## config.mk

```make
export PLATFORM = asap7
export DESIGN_NAME = mul_wb_arbiter_flat
export DESIGN_NICKNAME = d
export VERILOG_FILES = /design/src/rtl/mul_wb_arbiter_if.sv /design/src/rtl/mul_wb_arbiter.sv /design/src/flat_wrapper.sv
export SDC_FILE = /design/constraint.sdc
export NUM_CORES = 1
export LEC_CHECK = 0
export ABC_CLOCK_PERIOD_IN_PS = 200
export CAP_MARGIN = 20
export CELL_PAD_IN_SITES_DETAIL_PLACEMENT = 0
export CELL_PAD_IN_SITES_GLOBAL_PLACEMENT = 1
export CORE_MARGIN = 1
export CORE_UTILIZATION = 30
export CORNER = BC
export CTS_BUF_LIST = BUFx4_ASAP7_75t_R BUFx8_ASAP7_75t_R BUFx16f_ASAP7_75t_R
export CTS_CLUSTER_SIZE = 24
export DETAILED_ROUTE_END_ITERATION = 7
export DONT_BUFFER_PORTS = 1
export PLACE_DENSITY_LB_ADDON = 0.1
export SYNTH_ARGS = -nofsm -noshare
export SYNTH_HDL_FRONTEND = slang
export SYNTH_SLANG_ARGS = --single-unit
```

## constraint.sdc

```tcl
# times in ps, capacitances in fF
create_clock -name clk -period 200 [get_ports clk]
set_clock_uncertainty 5 [all_clocks]
set_input_delay 30 -clock clk [delete_from_list [all_inputs] [get_ports clk]]
set_output_delay 30 -clock clk [all_outputs]
set_load 5 [all_outputs]
```

## src/rtl/mul_wb_arbiter_if.sv

```systemverilog
// mul_wb_arbiter_if
//   Bundles the multiplier-unit request side, the writeback FIFO push side and
//   the execute-feedback bus of the mul writeback arbiter into one interface.
//   slave  : view used by the arbiter (takes requests, drives wb/fb outputs)
//   master : view used by whatever surrounds it (units, FIFO, commit)
//   Signals:
//     req_valid/req_pack/req_fb_en/req_phy_id/req_value : per-unit results
//     req_ready  : per-unit slot can accept this cycle
//     wb_full    : writeback FIFO cannot take a push
//     wb_data/wb_we/wb_flush : writeback FIFO push port
//     fb_enable/fb_phy_id/fb_value : execute feedback
//     flush      : commit flush
interface mul_wb_arbiter_if #(
  parameter int REQ_NUM  = 2,
  parameter int PACK_W   = 256,
  parameter int PHY_ID_W = 6,
  parameter int VALUE_W  = 32
);
  logic [REQ_NUM-1:0]          req_valid;
  logic [REQ_NUM*PACK_W-1:0]   req_pack;
  logic [REQ_NUM-1:0]          req_fb_en;
  logic [REQ_NUM*PHY_ID_W-1:0] req_phy_id;
  logic [REQ_NUM*VALUE_W-1:0]  req_value;
  logic [REQ_NUM-1:0]          req_ready;
  logic                        wb_full;
  logic [PACK_W-1:0]           wb_data;
  logic                        wb_we;
  logic                        wb_flush;
  logic                        fb_enable;
  logic [PHY_ID_W-1:0]         fb_phy_id;
  logic [VALUE_W-1:0]          fb_value;
  logic                        flush;

  modport slave (
    input  req_valid, req_pack, req_fb_en, req_phy_id, req_value, wb_full, flush,
    output req_ready, wb_data, wb_we, wb_flush, fb_enable, fb_phy_id, fb_value
  );

  modport master (
    output req_valid, req_pack, req_fb_en, req_phy_id, req_value, wb_full, flush,
    input  req_ready, wb_data, wb_we, wb_flush, fb_enable, fb_phy_id, fb_value
  );
endinterface

```

## src/rtl/mul_wb_arbiter.sv

```systemverilog
// mul_wb_arbiter
//   Shares one writeback port and one feedback channel among REQ_NUM multiplier
//   units. Each unit owns a 1-entry holding slot; a round-robin grant drains one
//   slot per cycle into a registered output stage. Commit flush drops every
//   held and staged result.
//   Ports:
//     clk : clock, all state on rising edge
//     rst : asynchronous active-low reset
//     bus : mul_wb_arbiter_if.slave (requests in, writeback/feedback out)
module mul_wb_arbiter #(
  parameter int REQ_NUM  = 2,
  parameter int PACK_W   = 256,
  parameter int PHY_ID_W = 6,
  parameter int VALUE_W  = 32
) (
  input  logic clk,
  input  logic rst,
  mul_wb_arbiter_if.slave bus
);
  localparam int RR_W = (REQ_NUM > 1) ? $clog2(REQ_NUM) : 1;

  logic [REQ_NUM-1:0]  occ;
  logic [PACK_W-1:0]   slot_pack  [REQ_NUM];
  logic                slot_fb_en [REQ_NUM];
  logic [PHY_ID_W-1:0] slot_phy   [REQ_NUM];
  logic [VALUE_W-1:0]  slot_value [REQ_NUM];

  logic [RR_W-1:0]     rr;
  logic [REQ_NUM-1:0]  eligible;
  logic [REQ_NUM-1:0]  grant;
  logic                grant_any;
  logic [RR_W-1:0]     grant_idx;
  logic [REQ_NUM-1:0]  accept;

  // Successor of an index, wrapping at REQ_NUM (which need not be a power of 2).
  function automatic logic [RR_W-1:0] next_idx(input logic [RR_W-1:0] idx);
    return (idx == RR_W'(REQ_NUM - 1)) ? '0 : idx + RR_W'(1);
  endfunction

  // Round-robin search starting at rr; a full FIFO or a flush freezes it.
  always_comb begin
    logic [RR_W-1:0] idx;
    eligible  = occ & {REQ_NUM{!bus.wb_full && !bus.flush}};
    grant     = '0;
    grant_any = 1'b0;
    grant_idx = '0;
    idx       = rr;
    for (int i = 0; i < REQ_NUM; i++) begin
      if (!grant_any && eligible[idx]) begin
        grant[idx] = 1'b1;
        grant_any  = 1'b1;
        grant_idx  = idx;
      end
      idx = next_idx(idx);
    end
  end

  // A slot is free if empty or being drained this cycle; flush blocks intake.
  assign bus.req_ready = bus.flush ? '0 : (~occ | grant);
  assign accept        = bus.req_valid & bus.req_ready;

  // Holding slots: a same-cycle accept and drain keeps the slot occupied with the new result.
  always_ff @(posedge clk or negedge rst) begin
    if (!rst) begin
      occ <= '0;
      for (int i = 0; i < REQ_NUM; i++) begin
        slot_pack[i]  <= '0;
        slot_fb_en[i] <= 1'b0;
        slot_phy[i]   <= '0;
        slot_value[i] <= '0;
      end
    end else if (bus.flush) begin
      occ <= '0;
    end else begin
      for (int i = 0; i < REQ_NUM; i++) begin
        if (accept[i]) begin
          occ[i]        <= 1'b1;
          slot_pack[i]  <= bus.req_pack[i*PACK_W +: PACK_W];
          slot_fb_en[i] <= bus.req_fb_en[i];
          slot_phy[i]   <= bus.req_phy_id[i*PHY_ID_W +: PHY_ID_W];
          slot_value[i] <= bus.req_value[i*VALUE_W +: VALUE_W];
        end else if (grant[i]) begin
          occ[i] <= 1'b0;
        end
      end
    end
  end

  // Pointer moves past the winner only; flush leaves it alone.
  always_ff @(posedge clk or negedge rst) begin
    if (!rst) begin
      rr <= '0;
    end else if (grant_any) begin
      rr <= next_idx(grant_idx);
    end
  end

  // Registered output stage; data fields hold when idle so only the strobes matter downstream.
  always_ff @(posedge clk or negedge rst) begin
    if (!rst) begin
      bus.wb_we     <= 1'b0;
      bus.wb_flush  <= 1'b0;
      bus.wb_data   <= '0;
      bus.fb_enable <= 1'b0;
      bus.fb_phy_id <= '0;
      bus.fb_value  <= '0;
    end else begin
      bus.wb_flush <= bus.flush;
      if (grant_any) begin
        bus.wb_we     <= 1'b1;
        bus.wb_data   <= slot_pack[grant_idx];
        bus.fb_enable <= slot_fb_en[grant_idx];
        bus.fb_phy_id <= slot_phy[grant_idx];
        bus.fb_value  <= slot_value[grant_idx];
      end else begin
        bus.wb_we     <= 1'b0;
        bus.fb_enable <= 1'b0;
      end
    end
  end
endmodule
```

## src/flat_wrapper.sv

```systemverilog
// flat-port wrapper written by rule: the top's interface ports become plain ports
module mul_wb_arbiter_flat 
#(
  parameter int REQ_NUM  = 2,
  parameter int PACK_W   = 256,
  parameter int PHY_ID_W = 6,
  parameter int VALUE_W  = 32
)
  (clk, rst, bus_req_valid, bus_req_pack, bus_req_fb_en, bus_req_phy_id, bus_req_value, bus_wb_full, bus_flush, bus_req_ready, bus_wb_data, bus_wb_we, bus_wb_flush, bus_fb_enable, bus_fb_phy_id, bus_fb_value);
  mul_wb_arbiter_if #(.REQ_NUM(REQ_NUM), .PACK_W(PACK_W), .PHY_ID_W(PHY_ID_W), .VALUE_W(VALUE_W)) bus_i ();
  input  logic clk;
  input  logic rst;
  input wire logic [$bits(bus_i.req_valid)-1:0] bus_req_valid;
  input wire logic [$bits(bus_i.req_pack)-1:0] bus_req_pack;
  input wire logic [$bits(bus_i.req_fb_en)-1:0] bus_req_fb_en;
  input wire logic [$bits(bus_i.req_phy_id)-1:0] bus_req_phy_id;
  input wire logic [$bits(bus_i.req_value)-1:0] bus_req_value;
  input wire logic [$bits(bus_i.wb_full)-1:0] bus_wb_full;
  input wire logic [$bits(bus_i.flush)-1:0] bus_flush;
  output wire logic [$bits(bus_i.req_ready)-1:0] bus_req_ready;
  output wire logic [$bits(bus_i.wb_data)-1:0] bus_wb_data;
  output wire logic [$bits(bus_i.wb_we)-1:0] bus_wb_we;
  output wire logic [$bits(bus_i.wb_flush)-1:0] bus_wb_flush;
  output wire logic [$bits(bus_i.fb_enable)-1:0] bus_fb_enable;
  output wire logic [$bits(bus_i.fb_phy_id)-1:0] bus_fb_phy_id;
  output wire logic [$bits(bus_i.fb_value)-1:0] bus_fb_value;
  assign bus_i.req_valid = bus_req_valid;
  assign bus_i.req_pack = bus_req_pack;
  assign bus_i.req_fb_en = bus_req_fb_en;
  assign bus_i.req_phy_id = bus_req_phy_id;
  assign bus_i.req_value = bus_req_value;
  assign bus_i.wb_full = bus_wb_full;
  assign bus_i.flush = bus_flush;
  assign bus_req_ready = bus_i.req_ready;
  assign bus_wb_data = bus_i.wb_data;
  assign bus_wb_we = bus_i.wb_we;
  assign bus_wb_flush = bus_i.wb_flush;
  assign bus_fb_enable = bus_i.fb_enable;
  assign bus_fb_phy_id = bus_i.fb_phy_id;
  assign bus_fb_value = bus_i.fb_value;
  mul_wb_arbiter #(.REQ_NUM(REQ_NUM), .PACK_W(PACK_W), .PHY_ID_W(PHY_ID_W), .VALUE_W(VALUE_W)) u_core (.clk(clk), .rst(rst), .bus(bus_i));
endmodule
```

# After elaboration in Yosys (flattened, before gate mapping)
# Index checks and enable logic that the tools add are counted.
# classes
add_sub_neg,2
magnitude_cmp,5
mux,36
bitwise,7
n_reduce_logical,11
# op_table
op,count
256-bit 2-to-1 mux,3
32-bit 2-to-1 mux,3
1-bit 2-to-1 mux,21
6-bit 2-to-1 mux,3
2-bit 2-to-1 mux,4
3-bit nonzero test,2
2-bit bitwise AND,2
1-bit logical AND,4
"1-bit by 2-bit < comparator with 1-bit output, second input constant",2
2-bit OR,2
2-bit AND reduction,2
1-bit logical NOT,3
"1-bit adder, second input constant",2
1-bit demux with 1-bit select,2
"1-bit >= comparator, second input constant",2
"2-bit >= comparator, second input constant",1
1-bit NOT with 2-bit output,1
2-bit NOT,1
1-bit NOT,1
# word_totals
regBits,890
input_bits,596
wordCells,78

# Depth between registers and ports, before layout
# logic_depth
word_depth,14
mapped_depth,8
ltp_nobuf,5

# Worst setup path before layout
# Ideal clock, no wire load.
# synth_timing
path_kind,register to output
start,register u_core.rr
end,output port bus_req_ready[0]
arrival_ps,174.5
t_required_ps,165.0
path_slack_ps,-9.5
stages_incl_launch_ff,7
n_path_buf,2
path_cell_list,DFFASRHQNx1 > NOR2x1 > OA21x2 > OR2x2 > BUFx3 > BUFx2 > INVx1
# synth_via
elab_chain_len,10
elab_cells_between_ends,24
cone_classes,add/sub (1); order compare (4); mux (13); bitwise (2); reduce/logical (4)
# synth_rtl
item,line,rtl
"start, declared",mul_wb_arbiter.sv:28,logic [RR_W-1:0] rr;
"start signal, assigned",mul_wb_arbiter.sv:94,rr <= next_idx(grant_idx);
1-bit adder,mul_wb_arbiter.sv:37,return (idx == RR_W'(REQ_NUM - 1)) ? '0 : idx + RR_W'(1);
1-bit 2-to-1 mux,mul_wb_arbiter.sv:37,
1-bit by 2-bit < comparator with 1-bit output (implied by the code) or 1-bit >= comparator (tied branches),mul_wb_arbiter.sv:50,grant[idx] = 1'b1;
1-bit logical AND (implied by the code),mul_wb_arbiter.sv:50,
1-bit 2-to-1 mux (implied by the code),mul_wb_arbiter.sv:50,
1-bit demux with 1-bit select,mul_wb_arbiter.sv:50,
2-bit OR (no line),--,
2-bit 2-to-1 mux (*),mul_wb_arbiter.sv:49,if (!grant_any && eligible[idx]) begin
2-bit OR (*),mul_wb_arbiter.sv:59,assign bus.req_ready = bus.flush ? '0 : (~occ | grant);
2-bit 2-to-1 mux (*),mul_wb_arbiter.sv:59,
"end, declared",flat_wrapper.sv:20,output wire logic [$bits(bus_i.req_ready)-1:0] bus_req_ready;
# Mark *: on every way between the ends. The rest lies on a longest branch, timed or not. The select of a mux whose other input is x is not followed.

# Worst setup path in the final report
# layout_timing
start,register u_core.occ[0]
end,register u_core.slot_pack[70] (netlist bit)
# layout_via
elab_chain_len,11
elab_cells_between_ends,15
cone_classes,mux (8); bitwise (4); reduce/logical (3)
# layout_rtl
item,line,rtl
"start, declared",mul_wb_arbiter.sv:22,logic [REQ_NUM-1:0] occ;
"start signal, assigned",mul_wb_arbiter.sv:65,occ <= '0;
"start signal, assigned",mul_wb_arbiter.sv:73,occ <= '0;
"start signal, assigned by index",mul_wb_arbiter.sv:77,occ[i] <= 1'b1;
2-bit bitwise AND (*),mul_wb_arbiter.sv:43,eligible = occ & {REQ_NUM{!bus.wb_full && !bus.flush}};
1-bit 2-to-1 mux (implied by the code) (2 in series),mul_wb_arbiter.sv:49,
1-bit 2-to-1 mux,mul_wb_arbiter.sv:49,
1-bit logical NOT,mul_wb_arbiter.sv:49,
1-bit logical AND,mul_wb_arbiter.sv:49,
2-bit 2-to-1 mux (*),mul_wb_arbiter.sv:49,
2-bit OR (*),mul_wb_arbiter.sv:59,
2-bit 2-to-1 mux (*),mul_wb_arbiter.sv:59,
2-bit bitwise AND (*),mul_wb_arbiter.sv:60,assign accept = bus.req_valid & bus.req_ready;
2-bit AND reduction (no line) (*),--,
"end signal, assigned by index",mul_wb_arbiter.sv:78,slot_pack[i] <= bus.req_pack[i*PACK_W +: PACK_W];
"end, declared",mul_wb_arbiter.sv:23,logic [PACK_W-1:0] slot_pack [REQ_NUM];
# Marks and branches as above.
# A chain may end at the register's enable or synchronous reset.

==> reports/qor.yml <==
final_layout:
  layout.cells.non_filler: 6903
  n_antenna_cell: 0
  nFillCells: 10100
  fin_nets: 7046
  drive_gt1_frac: 0.407
  area.growth.synth_to_final_pct: 42.9
grt:
  grt.total_usage: 0.108
  grt-ovfl-total: 0
  grt_start_max_net_pins: 120
  grt_pass1_vias: 40000
  grt_pass1_wl_microns: 28700
logic_synthesis:
  synth_area_sq_um: 606
  yosysTopAreaCell: "DFFASRHQNx1"
  ys_seq_area_frac: 0.557
  synth-warning-count: 1
  synth-seq-cells: 890
  yosysMostFrequentCell: "DFFASRHQNx1"
  yosysUniqueCellTypes: 21
  avgSynthCellArea_sq_um: 0.183
  async_flop_share: 1.00
  synth_area_leaders: "DFFASRHQNx1, OAI22x1, AOI221x1"
  netlist_instances: 3310
  yosys-top-cells-count: "DFFASRHQNx1, NAND2x1, OAI22x1"
  synth_ff_type: "DFFASRHQNx1"
  synth_top_area_share: 0.557
pwr:
  power_uw: 19600
  pwr-share-clk: 0.269
  power_frac_seq: 0.451
  pwr-share-comb: 0.280
  vdd_drop_max_mv: 10.2
  leakage_uw: 0.415
  power.density_nw_per_um2: 22600
  switching_power_uw: 7100
  switching_share: 0.363
  p_int_uw: 12500
clock_tree:
  clk_pin_slew_ps: 14
  cts_tree: "done"
  cts-buffers-inserted: 51
  cts_root_buf: "BUFx16f"
  cts.htree.levels: 2
  clock_latency_ps: 73
  clk_path_buf_depth: 3
  clock-sinks: 890
timing:
  rsz0062_at_grt: "yes"
  tns_ps: -18337
  setup_violations: 812
  fin_crit_ps: 258
  tightest_slew_ps: 182
  timing.slew.headroom: 0.432
  hold_violations: 277
  finalCritPeriodShare: 1.29
  slew_viol_final: 0
  fin_ws_ps: -57.9
  whs_ps: -26.1
  max_freq_mhz: 3880
route:
  firstDrtPassIters: 4
  drt_iter0_markers: 933
  vias: 50400
  route.m3.wl_microns: 10300
  m4_length_microns: 1820
  final_antenna_net_count: 0
  wirelength_microns: 21200
  post-route-drc-count: 0
  wl_per_cell_microns: 3.07
  wl_m2_microns: 8260
  vias_per_cell: 7.30
setup_path:
  reg2reg_slack_ps: -58
  reg2regPathDepth: 10
  cp_data_arrival_time_ps: 307
  worst_setup_path_end_kind: "flip-flop"
  critPathLaunch: "u_core.occ[0]"
  r2r-end: "u_core.slot_pack[70]"
  critical_path.endpoint: "u_core.slot_pack[70]"
  critPathKind: "reg -> reg"
  cp-start-kind: "flip-flop"
  critPathMaxFanout: 8
  timing.rr.start: "u_core.occ[0]"
  critPathRequiredTime_ps: 249
floorplan:
  std_cell_rows: 166
  dieArea_sq_um: 2200
  die_h_microns: 46.9
  core-area_sq_um: 2010
  initial_core_util: 0.301
  die_x_microns: 46.9
  ios: 895
placed_design:
  port_buffers: 0
  place_congestion: 0.578
  place_inst: 4615
  place_hpwl_microns: 14900
  dpl_worst_slack_ps: -103
hold_path:
  hp-class: "in -> reg"
run:
  drv_cap: 0
run_status:
  status: "finished with violations"
  violations: "negative hold slack, negative setup slack"
-- area by class of cell --
class,instances,area [sq um],share of cell area
clock buffers,71,19.2,0.0222
multi-input cells,1788,226,0.261
tie cells,890,38.9,0.0449
inverters,304,13.5,0.0156
repair buffers,2525,218,0.251
well taps,416,12.1,0.0140
clock inverters,19,1.36,0.00157
flip-flops and latches,890,337,0.389
-- power by group through the flow --
| stage | sequential (uW) | combinational (uW) | clock [uW] |
|---|---|---|---|
| after floorplan | 8660 | 3550 | 0 |
| after global placement | 8950 | 4260 | 0 |
| after detailed placement | 8930 | 4290 | 0 |
| after CTS | 8820 | 4910 | 5330 |
| after global routing | 8900 | 5740 | 5520 |
| final | 8830 | 5490 | 5260 |
-- kinds of logic (layout without fill, tap and decap cells) --
logic type | after synthesis | in the layout | share of synthesized area
compound gates | 895 | 895 | 0.243
simple gates | 893 | 893 | 0.129
other cells | 1 | 890 | 0.0000722
flops | 890 | 890 | 0.557
buf+inv | 631 | 2919 | 0.0716
-- critical path, cell delays in order, from the launching register on --
cell         delay, ps
DFFASRHQNx1         46
INVx2                8
AO21x2              21
AO21x2              22
BUFx12f             14
BUFx6f              13
BUFx12f             12
BUFx12f             20
BUFx12f             16
BUFx12f             20
OAI22x1             13
-- cells in the final DEF, fill, tap and decap left out, drive strengths merged --
master,n
BUF,2596
DFFASRHQN,890
TIEHI,890
NAND2,593
OAI22,590
INV,323
AND3,294
AOI221,294
AO21,5
AOI21,3
OA21,2
NOR2,2
OR2,2
OR3,1
OA211,1
AND2,1
-- worst min-delay path by stage --
stage	from	end	slack, ps	cells past startpoint
2_1_floorplan	rst	u_core.bus.fb_enable	8	0
3_3_place_gp	bus_flush	u_core.bus.wb_flush	18	0
3_5_place_dp	bus_flush	u_core.bus.wb_flush	18	0
4_1_cts	bus_flush	u_core.bus.wb_flush	-70	0
5_1_grt	bus_req_pack[224]	u_core.slot_pack[480]	-33	3
6_report	bus_req_pack[224]	u_core.slot_pack[480]	-26	3
-- flip-flops by register name, indices dropped and copies added (netlist names), 2 cells and up --
name / count
u_core.slot_phy: 12
u_core.bus.wb_data: 256
u_core.slot_value: 64
u_core.occ: 2
u_core.bus.fb_value: 32
u_core.slot_fb_en: 2
u_core.slot_pack: 512
u_core.bus.fb_phy_id: 6
-- layer usage --
metal  share of wire  track usage  up-vias
M5             0.040       0.0306        2
M7                 0            0        -
M6          0.000047            0        0
M4             0.086       0.0369      613
M2              0.39        0.254    29700
M1                 -            -    17100
M3              0.48        0.210     2929
-- through the flow --
stage                util  area, sq um
finish              0.431          866
global route        0.431          866
CTS                 0.383          770
detailed placement  0.332          667
global placement    0.332          667
floorplan               -          645
-- what timing repair did --
action,4_1_cts,5_1_grt
endpoints found under the hold margin,936,593
hold buffers,952,1153
setup buffers,31,43
resized for setup,161,129
endpoints found under the setup margin,587,849
gates cloned,17,17
pin swaps,61,120
Power figures use the tool's default switching activity.
